## src/rtl/pcs_tx_code_group_pkg.sv

```systemverilog
// Shared 1000BASE-X transmit constants: GMII octet codes, 10-bit code-groups in both
// running-disparity columns, and the disparity helper used by the lookup.
package pcs_tx_code_group_pkg;

  localparam logic [7:0] OCT_K28_5 = 8'hBC;
  localparam logic [7:0] OCT_K27_7 = 8'hFB;
  localparam logic [7:0] OCT_K29_7 = 8'hFD;
  localparam logic [7:0] OCT_K23_7 = 8'hF7;
  localparam logic [7:0] OCT_K30_7 = 8'hFE;
  localparam logic [7:0] OCT_D5_6  = 8'hC5;
  localparam logic [7:0] OCT_D16_2 = 8'h50;

  typedef struct packed {
    logic [9:0] rd_neg;
    logic [9:0] rd_pos;
  } cg_cols_t;

  // Groups are abcdei_fghj with 'a' in bit 9.
  localparam cg_cols_t CG_K28_5 = '{rd_neg: 10'b0011111010, rd_pos: 10'b1100000101};
  localparam cg_cols_t CG_K27_7 = '{rd_neg: 10'b1101101000, rd_pos: 10'b0010010111};
  localparam cg_cols_t CG_K29_7 = '{rd_neg: 10'b1011101000, rd_pos: 10'b0100010111};
  localparam cg_cols_t CG_K23_7 = '{rd_neg: 10'b1110101000, rd_pos: 10'b0001010111};
  localparam cg_cols_t CG_K30_7 = '{rd_neg: 10'b0111101000, rd_pos: 10'b1000010111};
  localparam cg_cols_t CG_D5_6  = '{rd_neg: 10'b1010010110, rd_pos: 10'b1010010110};
  localparam cg_cols_t CG_D16_2 = '{rd_neg: 10'b0110110101, rd_pos: 10'b1001000101};
  localparam cg_cols_t CG_D0_0  = '{rd_neg: 10'b1001110100, rd_pos: 10'b0110001011};
  localparam cg_cols_t CG_D1_0  = '{rd_neg: 10'b0111010100, rd_pos: 10'b1000101011};
  localparam cg_cols_t CG_D2_0  = '{rd_neg: 10'b1011010100, rd_pos: 10'b0100101011};
  localparam cg_cols_t CG_D3_0  = '{rd_neg: 10'b1100011011, rd_pos: 10'b1100010100};
  localparam cg_cols_t CG_D4_0  = '{rd_neg: 10'b1101010100, rd_pos: 10'b0010101011};
  localparam cg_cols_t CG_D5_0  = '{rd_neg: 10'b1010011011, rd_pos: 10'b1010010100};
  localparam cg_cols_t CG_D6_0  = '{rd_neg: 10'b0110011011, rd_pos: 10'b0110010100};
  localparam cg_cols_t CG_D7_0  = '{rd_neg: 10'b1110001011, rd_pos: 10'b0001110100};

  // A group taken from the correct column flips RD exactly when it is unbalanced.
  function automatic logic disparity_flips(input logic [9:0] group);
    logic [3:0] ones;
    ones = 4'd0;
    for (int i = 0; i < 10; i++) begin
      ones = ones + {3'b000, group[i]};
    end
    return (ones != 4'd5);
  endfunction

endpackage

```

## src/rtl/pcs_tx_code_group_cg_lookup.sv

```systemverilog
// Combinational 8b/10b lookup for the small symbol set the transmitter emits:
// picks the column for the current RD and reports whether the group flips RD.
module pcs_tx_cg_lookup
  import pcs_tx_code_group_pkg::*;
(
  input  logic [7:0] octet_i,
  input  logic       k_i,
  input  logic       rd_i,
  output logic [9:0] group_o,
  output logic       flip_o
);

  cg_cols_t cols;

  // Symbol decode; anything outside the supported set becomes /V/ so it reads as an error downstream.
  always_comb begin
    cols = CG_K30_7;
    if (k_i) begin
      case (octet_i)
        OCT_K28_5: cols = CG_K28_5;
        OCT_K27_7: cols = CG_K27_7;
        OCT_K29_7: cols = CG_K29_7;
        OCT_K23_7: cols = CG_K23_7;
        OCT_K30_7: cols = CG_K30_7;
        default:   cols = CG_K30_7;
      endcase
    end else begin
      case (octet_i)
        OCT_D5_6:  cols = CG_D5_6;
        OCT_D16_2: cols = CG_D16_2;
        8'h00:     cols = CG_D0_0;
        8'h01:     cols = CG_D1_0;
        8'h02:     cols = CG_D2_0;
        8'h03:     cols = CG_D3_0;
        8'h04:     cols = CG_D4_0;
        8'h05:     cols = CG_D5_0;
        8'h06:     cols = CG_D6_0;
        8'h07:     cols = CG_D7_0;
        default:   cols = CG_K30_7;
      endcase
    end
    group_o = rd_i ? cols.rd_pos : cols.rd_neg;
    flip_o  = disparity_flips(group_o);
  end

endmodule

```

## src/rtl/pcs_tx_code_group.sv

```systemverilog
// 1000BASE-X PCS transmit code-group generator: GMII TX_EN/TX_ER/TXD to a 10-bit
// stream of idles, /S/ /T/ /R/ delimiters, Dx.0 data and /V/, with RD and even/odd tracking.
module pcs_tx_code_group
  import pcs_tx_code_group_pkg::*;
(
  input  logic       gtx_clk_i,
  input  logic       mr_main_reset_i,
  input  logic       tx_en_i,
  input  logic       tx_er_i,
  input  logic [7:0] txd_i,
  output logic [9:0] tx_code_group_o,
  output logic       tx_even_o,
  output logic       tx_disparity_o,
  output logic       transmitting_o
);

  localparam logic [6:0] ST_IDLE_K  = 7'b0000001;
  localparam logic [6:0] ST_IDLE_D  = 7'b0000010;
  localparam logic [6:0] ST_START   = 7'b0000100;
  localparam logic [6:0] ST_DATA    = 7'b0001000;
  localparam logic [6:0] ST_EOP_R   = 7'b0010000;
  localparam logic [6:0] ST_EOP_R2  = 7'b0100000;

  logic [6:0] state_q, state_d;
  logic       even_q, even_d;
  logic       rd_q;
  logic [9:0] cg_q;
  logic       tx_q, tx_d;
  logic       sym_k;
  logic [7:0] sym_octet;
  logic [9:0] group;
  logic       flip;

  pcs_tx_cg_lookup u_lookup (
    .octet_i (sym_octet),
    .k_i     (sym_k),
    .rd_i    (rd_q),
    .group_o (group),
    .flip_o  (flip)
  );

  // Next-symbol selection; even_d is the parity of the slot being produced this cycle.
  always_comb begin
    state_d   = state_q;
    even_d    = ~even_q;
    tx_d      = 1'b0;
    sym_k     = 1'b1;
    sym_octet = OCT_K28_5;
    case (state_q)
      ST_IDLE_K: begin
        if (tx_en_i) begin
          sym_octet = OCT_K27_7;
          tx_d      = 1'b1;
          state_d   = ST_DATA;
        end else begin
          sym_octet = OCT_K28_5;
          state_d   = ST_IDLE_D;
        end
      end
      ST_IDLE_D: begin
        // D16.2 from RD+ and D5.6 from RD- both leave the link at RD-.
        sym_k     = 1'b0;
        sym_octet = rd_q ? OCT_D16_2 : OCT_D5_6;
        if (tx_en_i) begin
          state_d = ST_START;
        end else begin
          state_d = ST_IDLE_K;
        end
      end
      ST_START: begin
        sym_octet = OCT_K27_7;
        tx_d      = 1'b1;
        state_d   = ST_DATA;
      end
      ST_DATA: begin
        tx_d = 1'b1;
        if (!tx_en_i) begin
          sym_octet = OCT_K29_7;
          state_d   = ST_EOP_R;
        end else if (tx_er_i || (txd_i[7:3] != 5'b00000)) begin
          sym_octet = OCT_K30_7;
        end else begin
          sym_k     = 1'b0;
          sym_octet = {5'b00000, txd_i[2:0]};
        end
      end
      ST_EOP_R: begin
        sym_octet = OCT_K23_7;
        if (even_d) begin
          state_d = ST_EOP_R2;
        end else begin
          state_d = ST_IDLE_K;
        end
      end
      ST_EOP_R2: begin
        sym_octet = OCT_K23_7;
        state_d   = ST_IDLE_K;
      end
      default: begin
        sym_k     = 1'b0;
        sym_octet = rd_q ? OCT_D16_2 : OCT_D5_6;
        even_d    = 1'b0;
        state_d   = ST_IDLE_K;
      end
    endcase
  end

  // State, alignment, running disparity and registered outputs.
  always_ff @(posedge gtx_clk_i) begin
    if (!mr_main_reset_i) begin
      state_q <= ST_IDLE_K;
      even_q  <= 1'b0;
      rd_q    <= 1'b0;
      cg_q    <= 10'b0000000000;
      tx_q    <= 1'b0;
    end else begin
      state_q <= state_d;
      even_q  <= even_d;
      rd_q    <= rd_q ^ flip;
      cg_q    <= group;
      tx_q    <= tx_d;
    end
  end

  assign tx_code_group_o = cg_q;
  assign tx_even_o       = even_q;
  assign tx_disparity_o  = rd_q;
  assign transmitting_o  = tx_q;

endmodule

```

## config.mk

```make
export PLATFORM = asap7
export DESIGN_NAME = pcs_tx_code_group
export DESIGN_NICKNAME = d
export VERILOG_FILES = /design/src/rtl/pcs_tx_code_group_pkg.sv /design/src/rtl/pcs_tx_code_group_cg_lookup.sv /design/src/rtl/pcs_tx_code_group.sv
export SDC_FILE = /design/constraint.sdc
export NUM_CORES = 1
export LEC_CHECK = 0
export BUFFER_PORTS_ARGS = -buffer_cell BUFx2_ASAP7_75t_R
export CAP_MARGIN = 15
export CORE_MARGIN = 3
export CORE_UTILIZATION = 45
export CORNER = BC
export DETAILED_ROUTE_END_ITERATION = 12
export PLACE_DENSITY = 0.67
export REMOVE_ABC_BUFFERS = 1
export SLEW_MARGIN = 10
export SYNTH_ARGS = -nofsm -noshare
export SYNTH_HDL_FRONTEND = slang
export SYNTH_SLANG_ARGS = --single-unit
export TNS_END_PERCENT = 20
```

## constraint.sdc

```tcl
# times in ps, capacitances in fF
create_clock -name gtx_clk_i -period 330 [get_ports gtx_clk_i]
set_clock_uncertainty 5 [all_clocks]
set_input_delay 66 -clock gtx_clk_i [delete_from_list [all_inputs] [get_ports gtx_clk_i]]
set_output_delay 66 -clock gtx_clk_i [all_outputs]
set_load 0.5 [all_outputs]
```

---- Word-level counts from Yosys, hierarchy flattened ----
Cells that the tools add are included.
Widths: inputs -> output; s select.
storage, ports and cells
  flip-flop bits (word level) ............. 20
  latch bits .............................. 0
  input port bits ......................... 12
  output and inout bits ................... 13
  RAM bits ................................ 0
  bits in read-only memories .............. 0
  memories ................................ 0
  word-level logic and storage cells ...... 64
cells by class
  magnitude comparators ................... 0
  divide/modulo/power cells ............... 0
  multiply operators ...................... 0
  equal/unequal tests ..................... 21
  reduce and logical (&&, ||, !) cells .... 8
  bitwise logic cells ..................... 2
  shift-type cells ........................ 0
  add/sub/neg operators ................... 9
  mux-type cells .......................... 19
operators with widths
  kind                count
  $pmux 20 s10        1
  $pmux 20 s4         1
  $eq 8x8->1 const B  5
  $pmux 7 s5          1
  $add 4x1->4         8
  $eq 8x3->1 const B  4
  $pmux 8 s4          1
  $mux 8              3
  $mux 20             1
  $eq 8x2->1 const B  2
  $mux 7              2
  $mux 10             1
  $eq 8x1->1 const B  1
  $eq 8x7->1 const B  1
  $logic_not 8->1     1
  $eq 7x1->1 const B  1
  $eq 7x2->1 const B  1
  $eq 7x3->1 const B  1
  $eq 7x4->1 const B  1
  $eq 7x5->1 const B  1
  $eq 7x6->1 const B  1
  $mux 6              1
  $reduce_or 6->1     1
  $reduce_bool 5->1   1
  13 further kinds    17

---- Depth between registers and ports, before layout ----
Gate-level depths: netlist (run 1).
  word-level depth ........................ 20
  mapped depth ............................ 10
  depth with buffers taken out ............ 8

---- Modules after synthesis ----
From an unflattened synthesis (run 1), not the netlist that was laid out.
unflattened totals
  cells, all modules ...................... 199
  area, all modules ....................... 22.701 sq um
by module, submodules not included
  module             instances  sequential area each (sq um)  cells an instance  area an instance (sq um)
  pcs_tx_code_group  1          5.540                         99                 12.553
  pcs_tx_cg_lookup   1          0.000                         100                10.148

---- Least setup slack after synthesis (run 1) ----
OpenSTA, ideal clock, no wires.
  path type ............................... input-to-reg
  from .................................... in txd_i[4]
  to ...................................... reg cg_q[3] (netlist: tx_code_group_o[3])
  data arrival time ....................... 250.8 ps
  cell stages on the path ................. 8
  library setup time ...................... 15.1 ps
  setup slack ............................. 59.2 ps
  path buffers ............................ 0
  data required time ...................... 309.9 ps
  cell sequence ........................... OR4x1 OR3x1 AO221x2 OA21x2 AND3x4 AOI22x1 AND4x1 OA21x2
between the ends
  longest elaborated chain between the ends .. 9
  elaborated cells between the ends (all ways) .. 21
  those cells by class .................... 9 x eq/ne; 9 x mux; 3 x reduce/logical
RTL lines
  element                             line                               text
  start: declaration                  pcs_tx_code_group.sv:10            input logic [7:0] txd_i,
  $reduce_bool 5->1 (*)               pcs_tx_code_group.sv:80            end else if (tx_er_i || (txd_i[7:3] != 5'b00000)) begin
  $logic_or 1x1->1 (*)                pcs_tx_code_group.sv:80
  $mux 8                              pcs_tx_code_group.sv:80
  $mux 8                              pcs_tx_code_group.sv:77            if (!tx_en_i) begin
  $pmux 8 s4                          pcs_tx_code_group.sv:49            case (state_q)
  $eq 8x3->1 (tied with other cells)  pcs_tx_code_group_cg_lookup.sv:28  case (octet_i)
  $pmux 20 s10                        pcs_tx_code_group_cg_lookup.sv:28
  $mux 20 (*)                         pcs_tx_code_group_cg_lookup.sv:18  if (k_i) begin
  $mux 10 (*)                         pcs_tx_code_group_cg_lookup.sv:42  group_o = rd_i ? cols.rd_pos : cols.rd_neg;
  end signal: assignment              pcs_tx_code_group.sv:120           cg_q <= group;
  end: declaration                    pcs_tx_code_group.sv:27            logic [9:0] cg_q;
Every way passes the cells marked *; elsewhere a longest branch is shown, timed or not.
A chain may end at the register's enable or synchronous reset.

---- Worst setup path in the final report (run 1) ----
  from .................................... reg state_q[4]
  to ...................................... reg rd_q (netlist: tx_disparity_o)
between the ends
  longest elaborated chain between the ends .. 18
  elaborated cells between the ends (all ways) .. 38
  those cells by class .................... 9 x add/sub; 19 x eq/ne; 6 x mux; 1 x bitwise; 3 x reduce/logical
RTL lines
  element                                      line                                                                  text
  start: declaration                           pcs_tx_code_group.sv:24                                               logic [6:0] state_q, state_d;
  start signal: assignment                     pcs_tx_code_group.sv:117                                              state_q <= state_d;
  $eq 7x5->1 or $eq 7x6->1 (tied branches)     pcs_tx_code_group.sv:49
  $reduce_or 2->1 (no source line)             --
  $pmux 8 s4                                   pcs_tx_code_group.sv:49
  $eq 8x3->1 (tied with other cells)           pcs_tx_code_group_cg_lookup.sv:28
  $pmux 20 s10 or $pmux 20 s4 (tied branches)  pcs_tx_code_group_cg_lookup.sv:28, pcs_tx_code_group_cg_lookup.sv:19
  $mux 20 (*)                                  pcs_tx_code_group_cg_lookup.sv:18
  $mux 10 (*)                                  pcs_tx_code_group_cg_lookup.sv:42
  $add 1x1->2                                  pcs_tx_code_group_pkg.sv:40                                           ones = ones + {3'b000, group[i]};
  $add 4x1->4 (7 in series)                    pcs_tx_code_group_pkg.sv:40
  $add 4x1->4 (*)                              pcs_tx_code_group_pkg.sv:40
  $ne 4x3->1 (*)                               pcs_tx_code_group_pkg.sv:42                                           return (ones != 4'd5);
  $xor 1x1->1 (*)                              pcs_tx_code_group.sv:119                                              rd_q <= rd_q ^ flip;
  end signal: assignment                       pcs_tx_code_group.sv:119
  end: declaration                             pcs_tx_code_group.sv:26                                               logic rd_q;
Marks and branches as above.

==> results.md, run 1 <==
- Synth cell types: 40
- Dpl ws: a little over 40 ps
- Critical path endpoint category: flip-flop
- Worst-Margin Slew: about 64 ps
- Area Overhead vs Synth: 15.0%
- Global-route usage over all layers: roughly 3.4%
- Fin crit period: about 290 ps
- Pin count of the biggest net entering global routing: 20
- Filler cell count: ~230
- Max_slew headroom: between 70% and 80%
- Yosys warns: 1
- H-tree Lvls: 1
- Clk buf depth: 2
- Final net count: around 210
- Via count: about 1.6k
- Switching Power: between 0.1 and 0.15 mW
- Final Cycle Share: roughly 86%
- Grt total ovfl: 0
- Startpoint types: flip-flop
- Internal power: 0.257 mW
- Die W: about 13 µm
- Initial drt markers: 31
- Final Util: between 50 and 60%
- Switch share: between 30% and 40%
- Final GP Congestion: about 0.48
- Number of buffers created by CTS: 3
- Syn Std Cell Area: 20.5 µm²
- Leak: 15.0 nW
- Most common cell after layout, fill and taps aside: BUFx2
- Post-synthesis sequential area ratio: 27.1%
- IO Pins: 25
- Share of layout cells above drive strength 1: 37.6%
- Final count of pins violating max slew: 0
- Worst-Skew Late Latency: 34 ps
- CTS tree: built
- Die Span Y: about 13 µm
- Class of the worst hold path: input pin to flip-flop
- Die Area: 162 µm²
- Pwr/cell area: 17,000 nW/µm²
- Clock power share: ~15%
- Worst IR drop on VDD: about 0.0028 V
- Crit path max fanout: 11
- Final WL: about 450 µm
- Most frequent cells in the layout: BUFx2, INVx1, DFFHQNx1, AND3x1, OR3x1
- DR pass1 iterations: 3
- Core ar.: between 40 and 50 µm²
- Register area: approximately 5.5 µm²
- Max-cap violations: 0
- Worst hold slack: around 47 ps
- Worst EP arrival: ~310 ps
- First-pass GRT wire length: about 730 µm
- CP Data Required Time: roughly 350 ps
- Via density: about 6.7
- Combinational Power Share: roughly 50%
- DR WL/cell: approximately 1.8 µm
- Reg power frac: approximately 35%
- Syn_area_per_cell: ~0.12 µm²
- RSZ-0062 raised after global routing: false
- Dpl cells: 238
- Final Hold Viols: 0
- Antenna Nets Post-Route: 0
- Root Driver: BUFx2
- Final worst setup slack: 45.0 ps
- Cts hold-fix bufs: 0
- Worst-path clk slew: 26 ps
- TritonCTS sink count: 19
- # setup viols final: 0
- N_diodes: 0
- Post-DP HPWL: 371 µm
- Starting Density: 47.2%
- Max Fclk: 3510 MHz
- IO Port Bufs: 24
- Multi-input gate area: around 13 µm²
- Resized cells post-CTS: 0
- Crit path kind: flip-flop to flip-flop
- Status: completed
- Post-synth ARST share: 0%
- Most common flop cell mapped by yosys: DFFHQNx1
- Row cnt: 24
- DRC Markers: 0
- Vias in the first global route: ~1.5k
- #FFs+latches synth: 19
- Postcts setup bufs: 0
- Layout Cells excl Fill: around 240
- Cells after synthesis: 172
- Fin Setup TNS: 0 ps
[critical path, stage by stage, from the launching register on]
cell,delay (ps)
DFFHQNx1,55
AND3x1,23
AND4x1,46
AND5x1,39
NOR3x1,22
AO32x1,30
AOI211x1,18
XNOR2x1,19
AND2x4,17
[stage by stage]
stage / power (mW) / area [µm²]
floorplan: 0.299 / 19.9
global placement: 0.342 / 23.1
detailed placement: 0.343 / 23.1
CTS: 0.401 / 23.5
global route: 0.414 / 23.5
finish: 0.399 / 23.5
[cells by family (layout without fill, tap and decap cells)]
logic type | count (synthesis) | in the layout | synth area share [%]
AO/OA/AOI/OAI | 43 | 43 | 24.2
AND/OR/NAND/NOR | 78 | 78 | 38.5
flip-flops | 19 | 19 | 27.1
buffers and inverters | 29 | 51 | 7.76
XOR/XNOR | 3 | 3 | 2.42
[metal layers]
metal	wire length, µm	track usage, %	up-vias
M1	-	-	660
M2	165	7.02	852
M3	212	6.71	97
M4	59	1.64	12
M5	9	1.03	0
M6	0	0	0
M7	0	0	-
[cells in the mapped netlist (5+ instances only)]
library cell / n / area, µm²
NOR3x1: 5 / 0.802
NAND2x1: 10 / 0.875
OA211x2: 7 / 0.816
NOR2x1: 7 / 0.612
DFFHQNx1: 19 / 5.54
OA21x2: 8 / 0.816
OR3x1: 11 / 0.962
AND3x1: 13 / 1.14
INVx1: 21 / 0.919
AND2x2: 9 / 0.787
AO21x1: 8 / 0.700
[flip-flops by register name, indices dropped and copies added, names as in the netlist]
| name | flops |
|---|---|
| tx_code_group_o | 10 |
| transmitting_o | 1 |
| state_q | 6 |
| tx_even_o | 1 |
| tx_disparity_o | 1 |
[cell type report]
cell class                 instances  share of cell area, %
clock buffer                       4                   1.92
sequential                        19                   23.5
timing repair buffer              25                   7.80
tap                               48                   5.94
multi-input combinational        124                   56.7
inverter                          22                   4.15
[worst paths after layout]
| path | slack [ps] | cells after the start | endpoint | start |
|---|---|---|---|---|
| setup / recovery | 45 | 8 | tx_disparity_o | state_q[4] |
| hold / removal | 47 | 2 | state_q[2] | tx_en_i |
| setup reg to reg | 45 | 8 | tx_disparity_o | state_q[4] |
| hold reg to reg | 50 | 1 | tx_even_o | tx_even_o |
[power groups by stage]
| stage | Combinational [mW] | Clock [mW] | Sequential, mW |
|---|---|---|---|
| after floorplan | 0.159 | 0 | 0.139 |
| after global placement | 0.200 | 0 | 0.142 |
| after detailed placement | 0.201 | 0 | 0.141 |
| after CTS | 0.202 | 0.0617 | 0.138 |
| after global routing | 0.210 | 0.0647 | 0.139 |
| final | 0.200 | 0.0615 | 0.138 |
(Power assumes the default switching activity.)
==> inputs of run 2 (changes only) <==
--- a/config.mk
+++ b/config.mk
@@ -8,10 +8,10 @@
 export BUFFER_PORTS_ARGS = -buffer_cell BUFx2_ASAP7_75t_R
 export CAP_MARGIN = 15
 export CORE_MARGIN = 3
-export CORE_UTILIZATION = 45
+export CORE_UTILIZATION = 30
 export CORNER = BC
 export DETAILED_ROUTE_END_ITERATION = 12
-export PLACE_DENSITY = 0.67
+export PLACE_DENSITY = 0.49
 export REMOVE_ABC_BUFFERS = 1
 export SLEW_MARGIN = 10
 export SYNTH_ARGS = -nofsm -noshare
==> run 2 against run 1 <==
  * Non-clock buffer count up 2
  * Via count rose by 1.0%
  * Fmax rose by 3.1%
  * Register-to-register slack better by 8 ps
  * Setup slack gained 8.5 ps
  * Total power down 4.0%
  * Worst hold slack better by 1.0 ps
  * Clock power shrank 28%
  * Critical path type unchanged
  * Critical endpoint is now tx_code_group_o[0]
  * Largest cell class unchanged
  * Largest power group unchanged
==> results.md, run 2 (same netlist as run 1, synthesis figures left out) <==
- IO Pins: 25
- Max-cap violations: 0
- Final Cycle Share: 83.8%
- DRC Markers: 0
- Initial drt markers: 23
- Class of the worst hold path: input pin to flip-flop
- Starting Density: between 30% and 40%
- CP Data Required Time: around 360 ps
- Worst-Skew Late Latency: approximately 34 ps
- Clk buf depth: 2
- Antenna Nets Post-Route: 0
- WHS Endpoint: state_q[0]
- DR pass1 iterations: 3
- Fin crit period: roughly 280 ps
- IO Port Bufs: 24
- Max Fclk: ~3600 MHz
- Most common cell after layout, fill and taps aside: BUFx2
- R2R depth: 9
- First-pass GRT wire length: between 700 and 800 µm
- Die W: approximately 14 µm
- Core ar.: between 60 and 70 µm²
- Via density: about 6.4
- Reg2reg end: tx_code_group_o[0]
- TritonCTS sink count: 19
- Hold Path Origin: mr_main_reset_i
- Root Driver: BUFx2
- Fin Setup TNS: 0 ps
- Final count of pins violating max slew: 0
- Final WL: about 500 µm
- Post-DP HPWL: 404 µm
- Startpoint types: flip-flop
- # setup viols final: 0
- H-tree Lvls: 1
- Grt total ovfl: 0
- Worst EP arrival: around 310 ps
- RR Startpoint: state_q[1]
- Pwr/cell area: 16,100 nW/µm²
- Number of buffers created by CTS: 3
- Routed length on M4: approximately 60 µm
- Share of layout cells above drive strength 1: between 30% and 40%
- R2R Setup Slk: roughly 53 ps
- Vias in the first global route: around 1.5k
- CTS tree: built
- Area Overhead vs Synth: 16.5%
- Resized cells post-CTS: 0
- Leak: 15.1 nW
- Via count: around 1.6k
- Worst-path clk slew: 23 ps
- Row cnt: 29
- Pin count of the biggest net entering global routing: 20
- N_diodes: 0
- Die Area: 203 µm²
- Critical path endpoint category: flip-flop
- M3 routed WL: 236 µm
- Cts hold-fix bufs: 0
- RSZ-0062 raised after global routing: false
- Most frequent cells in the layout: BUFx2, INVx1, DFFHQNx1, AND3x1, OR3x1
- Worst hold path stage count: 2
- Final Util: 37.1%
- Final Hold Viols: 0
- Worst-Margin Slew: around 64 ps
- Final GP Congestion: about 0.5
- Postcts setup bufs: 0
- Die Span Y: about 14 µm
- WL M2: 198 µm
- Global-route usage over all layers: 2.91%
- Final net count: roughly 210
- Crit path kind: flip-flop to flip-flop
- DR WL/cell: 1.98 µm
- Crit path max fanout: 11
- Worst IR drop on VDD: ~0.0023 V
- Max reg flops: 10
- Status: completed
- Max_slew headroom: about four fifths
run 2: cell types whose count changed in the layout (fill, tap and decap cells not counted), sizes merged:
| cell | before | now |
|---|---|---|
| BUF | 29 | 31 |
run 2: report_power, final:
| group | internal, mW | switching (mW) | total [mW] |
|---|---|---|---|
| combinational | 0.102 | 0.0993 | 0.201 |
| sequential | 0.123 | 0.0151 | 0.138 |
| clock | 0.0162 | 0.0278 | 0.0441 |
| total | 0.241 | 0.142 | 0.383 |
run 2: worst max-delay path by stage:
stage                          start            endpoint  slack, ps  cells past startpoint
after floorplan           state_q[4]  tx_code_group_o[3]         47                      8
final                     state_q[1]  tx_code_group_o[0]         53                      9
after detailed placement    txd_i[4]  tx_code_group_o[3]         39                      9
after CTS                 state_q[1]  tx_code_group_o[0]         54                      9
after global routing      state_q[1]  tx_code_group_o[0]         42                      9
after global placement      txd_i[4]  tx_code_group_o[3]         42                      9
run 2: critical path, stage by stage (launching register included):
cell and delay, ps:
DFFHQNx1 48, AND3x1 20, AND4x1 46, BUFx3 27
AND3x1 24, OR3x4 21, AND4x2 30, AOI221x1 19
AND3x1 19, AO21x2 18
run 2: final cells by class:
| cell class | instances | area [µm²] |
|---|---|---|
| Fill cell | 321 | 40.4 |
| Multi-Input combinational cell | 124 | 13.3 |
| Sequential cell | 19 | 5.54 |
| Timing Repair Buffer | 27 | 2.01 |
| Tap cell | 58 | 1.69 |
| Inverter | 22 | 0.977 |
| Clock buffer | 4 | 0.292 |
run 2: layer usage:
metal,vias up,part of all wire [%],GRT usage [%]
M7,-,0,0
M6,0,0,0
M5,0,1.4,0.635
M4,11,12,1.93
M3,83,47,5.37
M2,881,39,6.23
M1,663,-,-
run 2: stage by stage:
step                total power [mW]  std cells  area (µm²)  setup slack, ps  hold WS, ps
detailed placement             0.345        250        23.6             39.4         49.5
finish                         0.383        254        23.9             53.5         48.5
floorplan                      0.299        165        19.9             47.1         46.4
CTS                            0.386        254        23.9             53.7         48.7
global route                   0.399        254        23.9             41.9         48.7
global placement               0.345        250        23.6             42.4         50.2
==> inputs of run 3 (changes only) <==
==> constraint.sdc (replaced) <==
# times in ps, capacitances in fF
create_clock -name gtx_clk_i -period 260 [get_ports gtx_clk_i]
set_clock_uncertainty 5 [all_clocks]
set_input_delay 52 -clock gtx_clk_i [delete_from_list [all_inputs] [get_ports gtx_clk_i]]
set_output_delay 52 -clock gtx_clk_i [all_outputs]
set_load 0.5 [all_outputs]
==> run 3 against run 2 <==
  * Final area up 11%
  * Utilization rose by 4.2 points
  * Register-to-register slack lost 44 ps
  * Critical path depth rose by 2
  * Sequential cell count stayed put
  * Total power grew 44%
  * Global-route usage hardly changed
  * Count of clock-buffer cells in the layout stayed put
  * Cell count is 11% higher
  * First-iteration DRC count is 110% higher
  * Die area unchanged
  * Setup slack worse by 44 ps
  * Highest routed layer unchanged
==> results.md, run 3 (same netlist as run 1, synthesis figures left out) <==
- Status: completed
- Max Fclk: between 3000 and 4000 MHz
- Vias in the first global route: approximately 1.6k
- CTS tree: built
- Area Overhead vs Synth: 29.6%
- Die Area: 203 µm²
- Switching Power: 0.192 mW
- N_diodes: 0
- Root Driver: BUFx2
- IO Pins: 25
- Leak: about 18 nW
- Via count: 1,689
- Cts hold-fix bufs: 0
- TritonCTS sink count: 19
- Reg power frac: approximately 30%
- Via density: roughly 6
- Antenna Nets Post-Route: 0
- WHS Endpoint: state_q[2]
- Placed Area: 26.1 µm²
- Fin area: between 20 and 30 µm²
- Critical path endpoint category: flip-flop
- DR pass1 iterations: 3
- Combinational Power Share: 55.7%
- Row cnt: 29
- RR Startpoint: state_q[1]
- R2R depth: 11
- Postcts setup bufs: 0
- H-tree Lvls: 1
- Internal power: 0.361 mW
- DR WL/cell: ~1.8 µm
- Initial drt markers: 49
- First-pass GRT wire length: between 700 and 800 µm
- Reg2reg end: tx_code_group_o[8]
- DRC Markers: 0
- Post-DP HPWL: ~420 µm
- Die W: 14.3 µm
- R2R Setup Slk: 10 ps
- Share of layout cells above drive strength 1: a little under half
- Core ar.: about 64 µm²
- Final GP Congestion: between 0.5 and 0.6
- Max reg flops: 10
- Die Span Y: around 14 µm
- Final count of pins violating max slew: 0
- # setup viols final: 0
- Number of buffers created by CTS: 3
- Global-route usage over all layers: 2.93%
- Switch share: roughly a third
- Worst hold path stage count: 2
- Most common cell after layout, fill and taps aside: BUFx3
- Startpoint types: flip-flop
- Class of the worst hold path: input pin to flip-flop
- Grt total ovfl: 0
- Hold Path Origin: tx_en_i
- Final Cycle Share: roughly 96%
- Max_slew headroom: a little over four fifths
- Final Hold Viols: 0
- Worst-Margin Slew: around 53 ps
- RSZ-0062 raised after global routing: false
- Resized cells post-CTS: 0
- Final net count: between 200 and 250
- Crit path kind: flip-flop to flip-flop
- Worst-Skew Late Latency: 35 ps
- Pwr/cell area: approximately 21,000 nW/µm²
- Fin crit period: about 250 ps
- Worst-path clk slew: between 20 and 30 ps
- Most frequent cells in the layout: BUFx3, BUFx2, INVx1, DFFHQNx1, AND3x1
- Pin count of the biggest net entering global routing: 20
- Final WL: 495 µm
- Fin Setup TNS: 0 ps
- Filler cell count: between 300 and 400
- Worst IR drop on VDD: about 0.0046 V
- IO Port Bufs: 24
- Clk buf depth: 2
- Starting Density: between 30% and 40%
- Crit path max fanout: 9
- Worst EP arrival: between 200 and 300 ps
- Clock power share: ~14%
- Max-cap violations: 0
- CP Data Required Time: 283 ps
==> run 3: metrics by stage <==
step | utilization (%) | hold slack, ps | power [mW] | instances | setup WS, ps
after global placement | 40.6 | 49.5 | 0.481 | 278 | -7.85
after detailed placement | 40.6 | 49.7 | 0.480 | 278 | -9.94
after floorplan | - | 42.7 | 0.379 | 165 | -22.9
after CTS | 41.3 | 24.7 | 0.557 | 282 | 4.10
after global routing | 41.3 | 23.5 | 0.574 | 282 | 2.01
final | 41.3 | 24.9 | 0.553 | 282 | 9.98
==> run 3: worst max-delay path by stage <==
stage | endpoint | from | cells after the start | slack, ps
6_report | tx_code_group_o[8] | state_q[1] | 11 | 10
3_5_place_dp | tx_code_group_o[3] | txd_i[4] | 9 | -10
3_3_place_gp | tx_code_group_o[3] | txd_i[4] | 9 | -8
5_1_grt | tx_code_group_o[8] | state_q[5] | 11 | 2
4_1_cts | tx_code_group_o[8] | state_q[1] | 11 | 4
2_1_floorplan | tx_code_group_o[3] | state_q[4] | 8 | -23
==> run 3: layout make-up <==
cell class | instances | area [µm²] | area share [%]
repair buffers | 55 | 4.52 | 17.0
inverters | 22 | 0.977 | 3.68
flip-flops and latches | 19 | 5.54 | 20.9
well taps | 58 | 1.69 | 6.37
multi-input cells | 124 | 13.4 | 50.3
clock buffers | 4 | 0.452 | 1.70
==> run 3: worst max-delay path, stage by stage (launching register included) <==
cell and delay (ps):
DFFHQNx1 44, AND3x1 20, AND4x2 37, BUFx3 24, AOI21x1 11, AND2x2 19, BUFx3 14, NOR2x1 9
BUFx3 15, OA21x2 15, OR3x1 11, AND3x1 17
==> run 3: power groups by stage <==
stage / combinational (mW) / clock (mW) / sequential [mW]
floorplan: 0.202 / 0 / 0.177
global placement: 0.312 / 0 / 0.170
finish: 0.308 / 0.0800 / 0.165
CTS: 0.311 / 0.0810 / 0.165
global route: 0.323 / 0.0841 / 0.167
detailed placement: 0.310 / 0 / 0.170
==> run 3: layer usage <==
metal  GRT usage (%)  vias up  routed length [µm]
M1                 -      720                   -
M2              6.08      888                 195
M3              5.62       67                 230
M4              1.84       14                  58
M5             0.692        0                  10
M6                 0        0                   0
M7                 0        -                   0
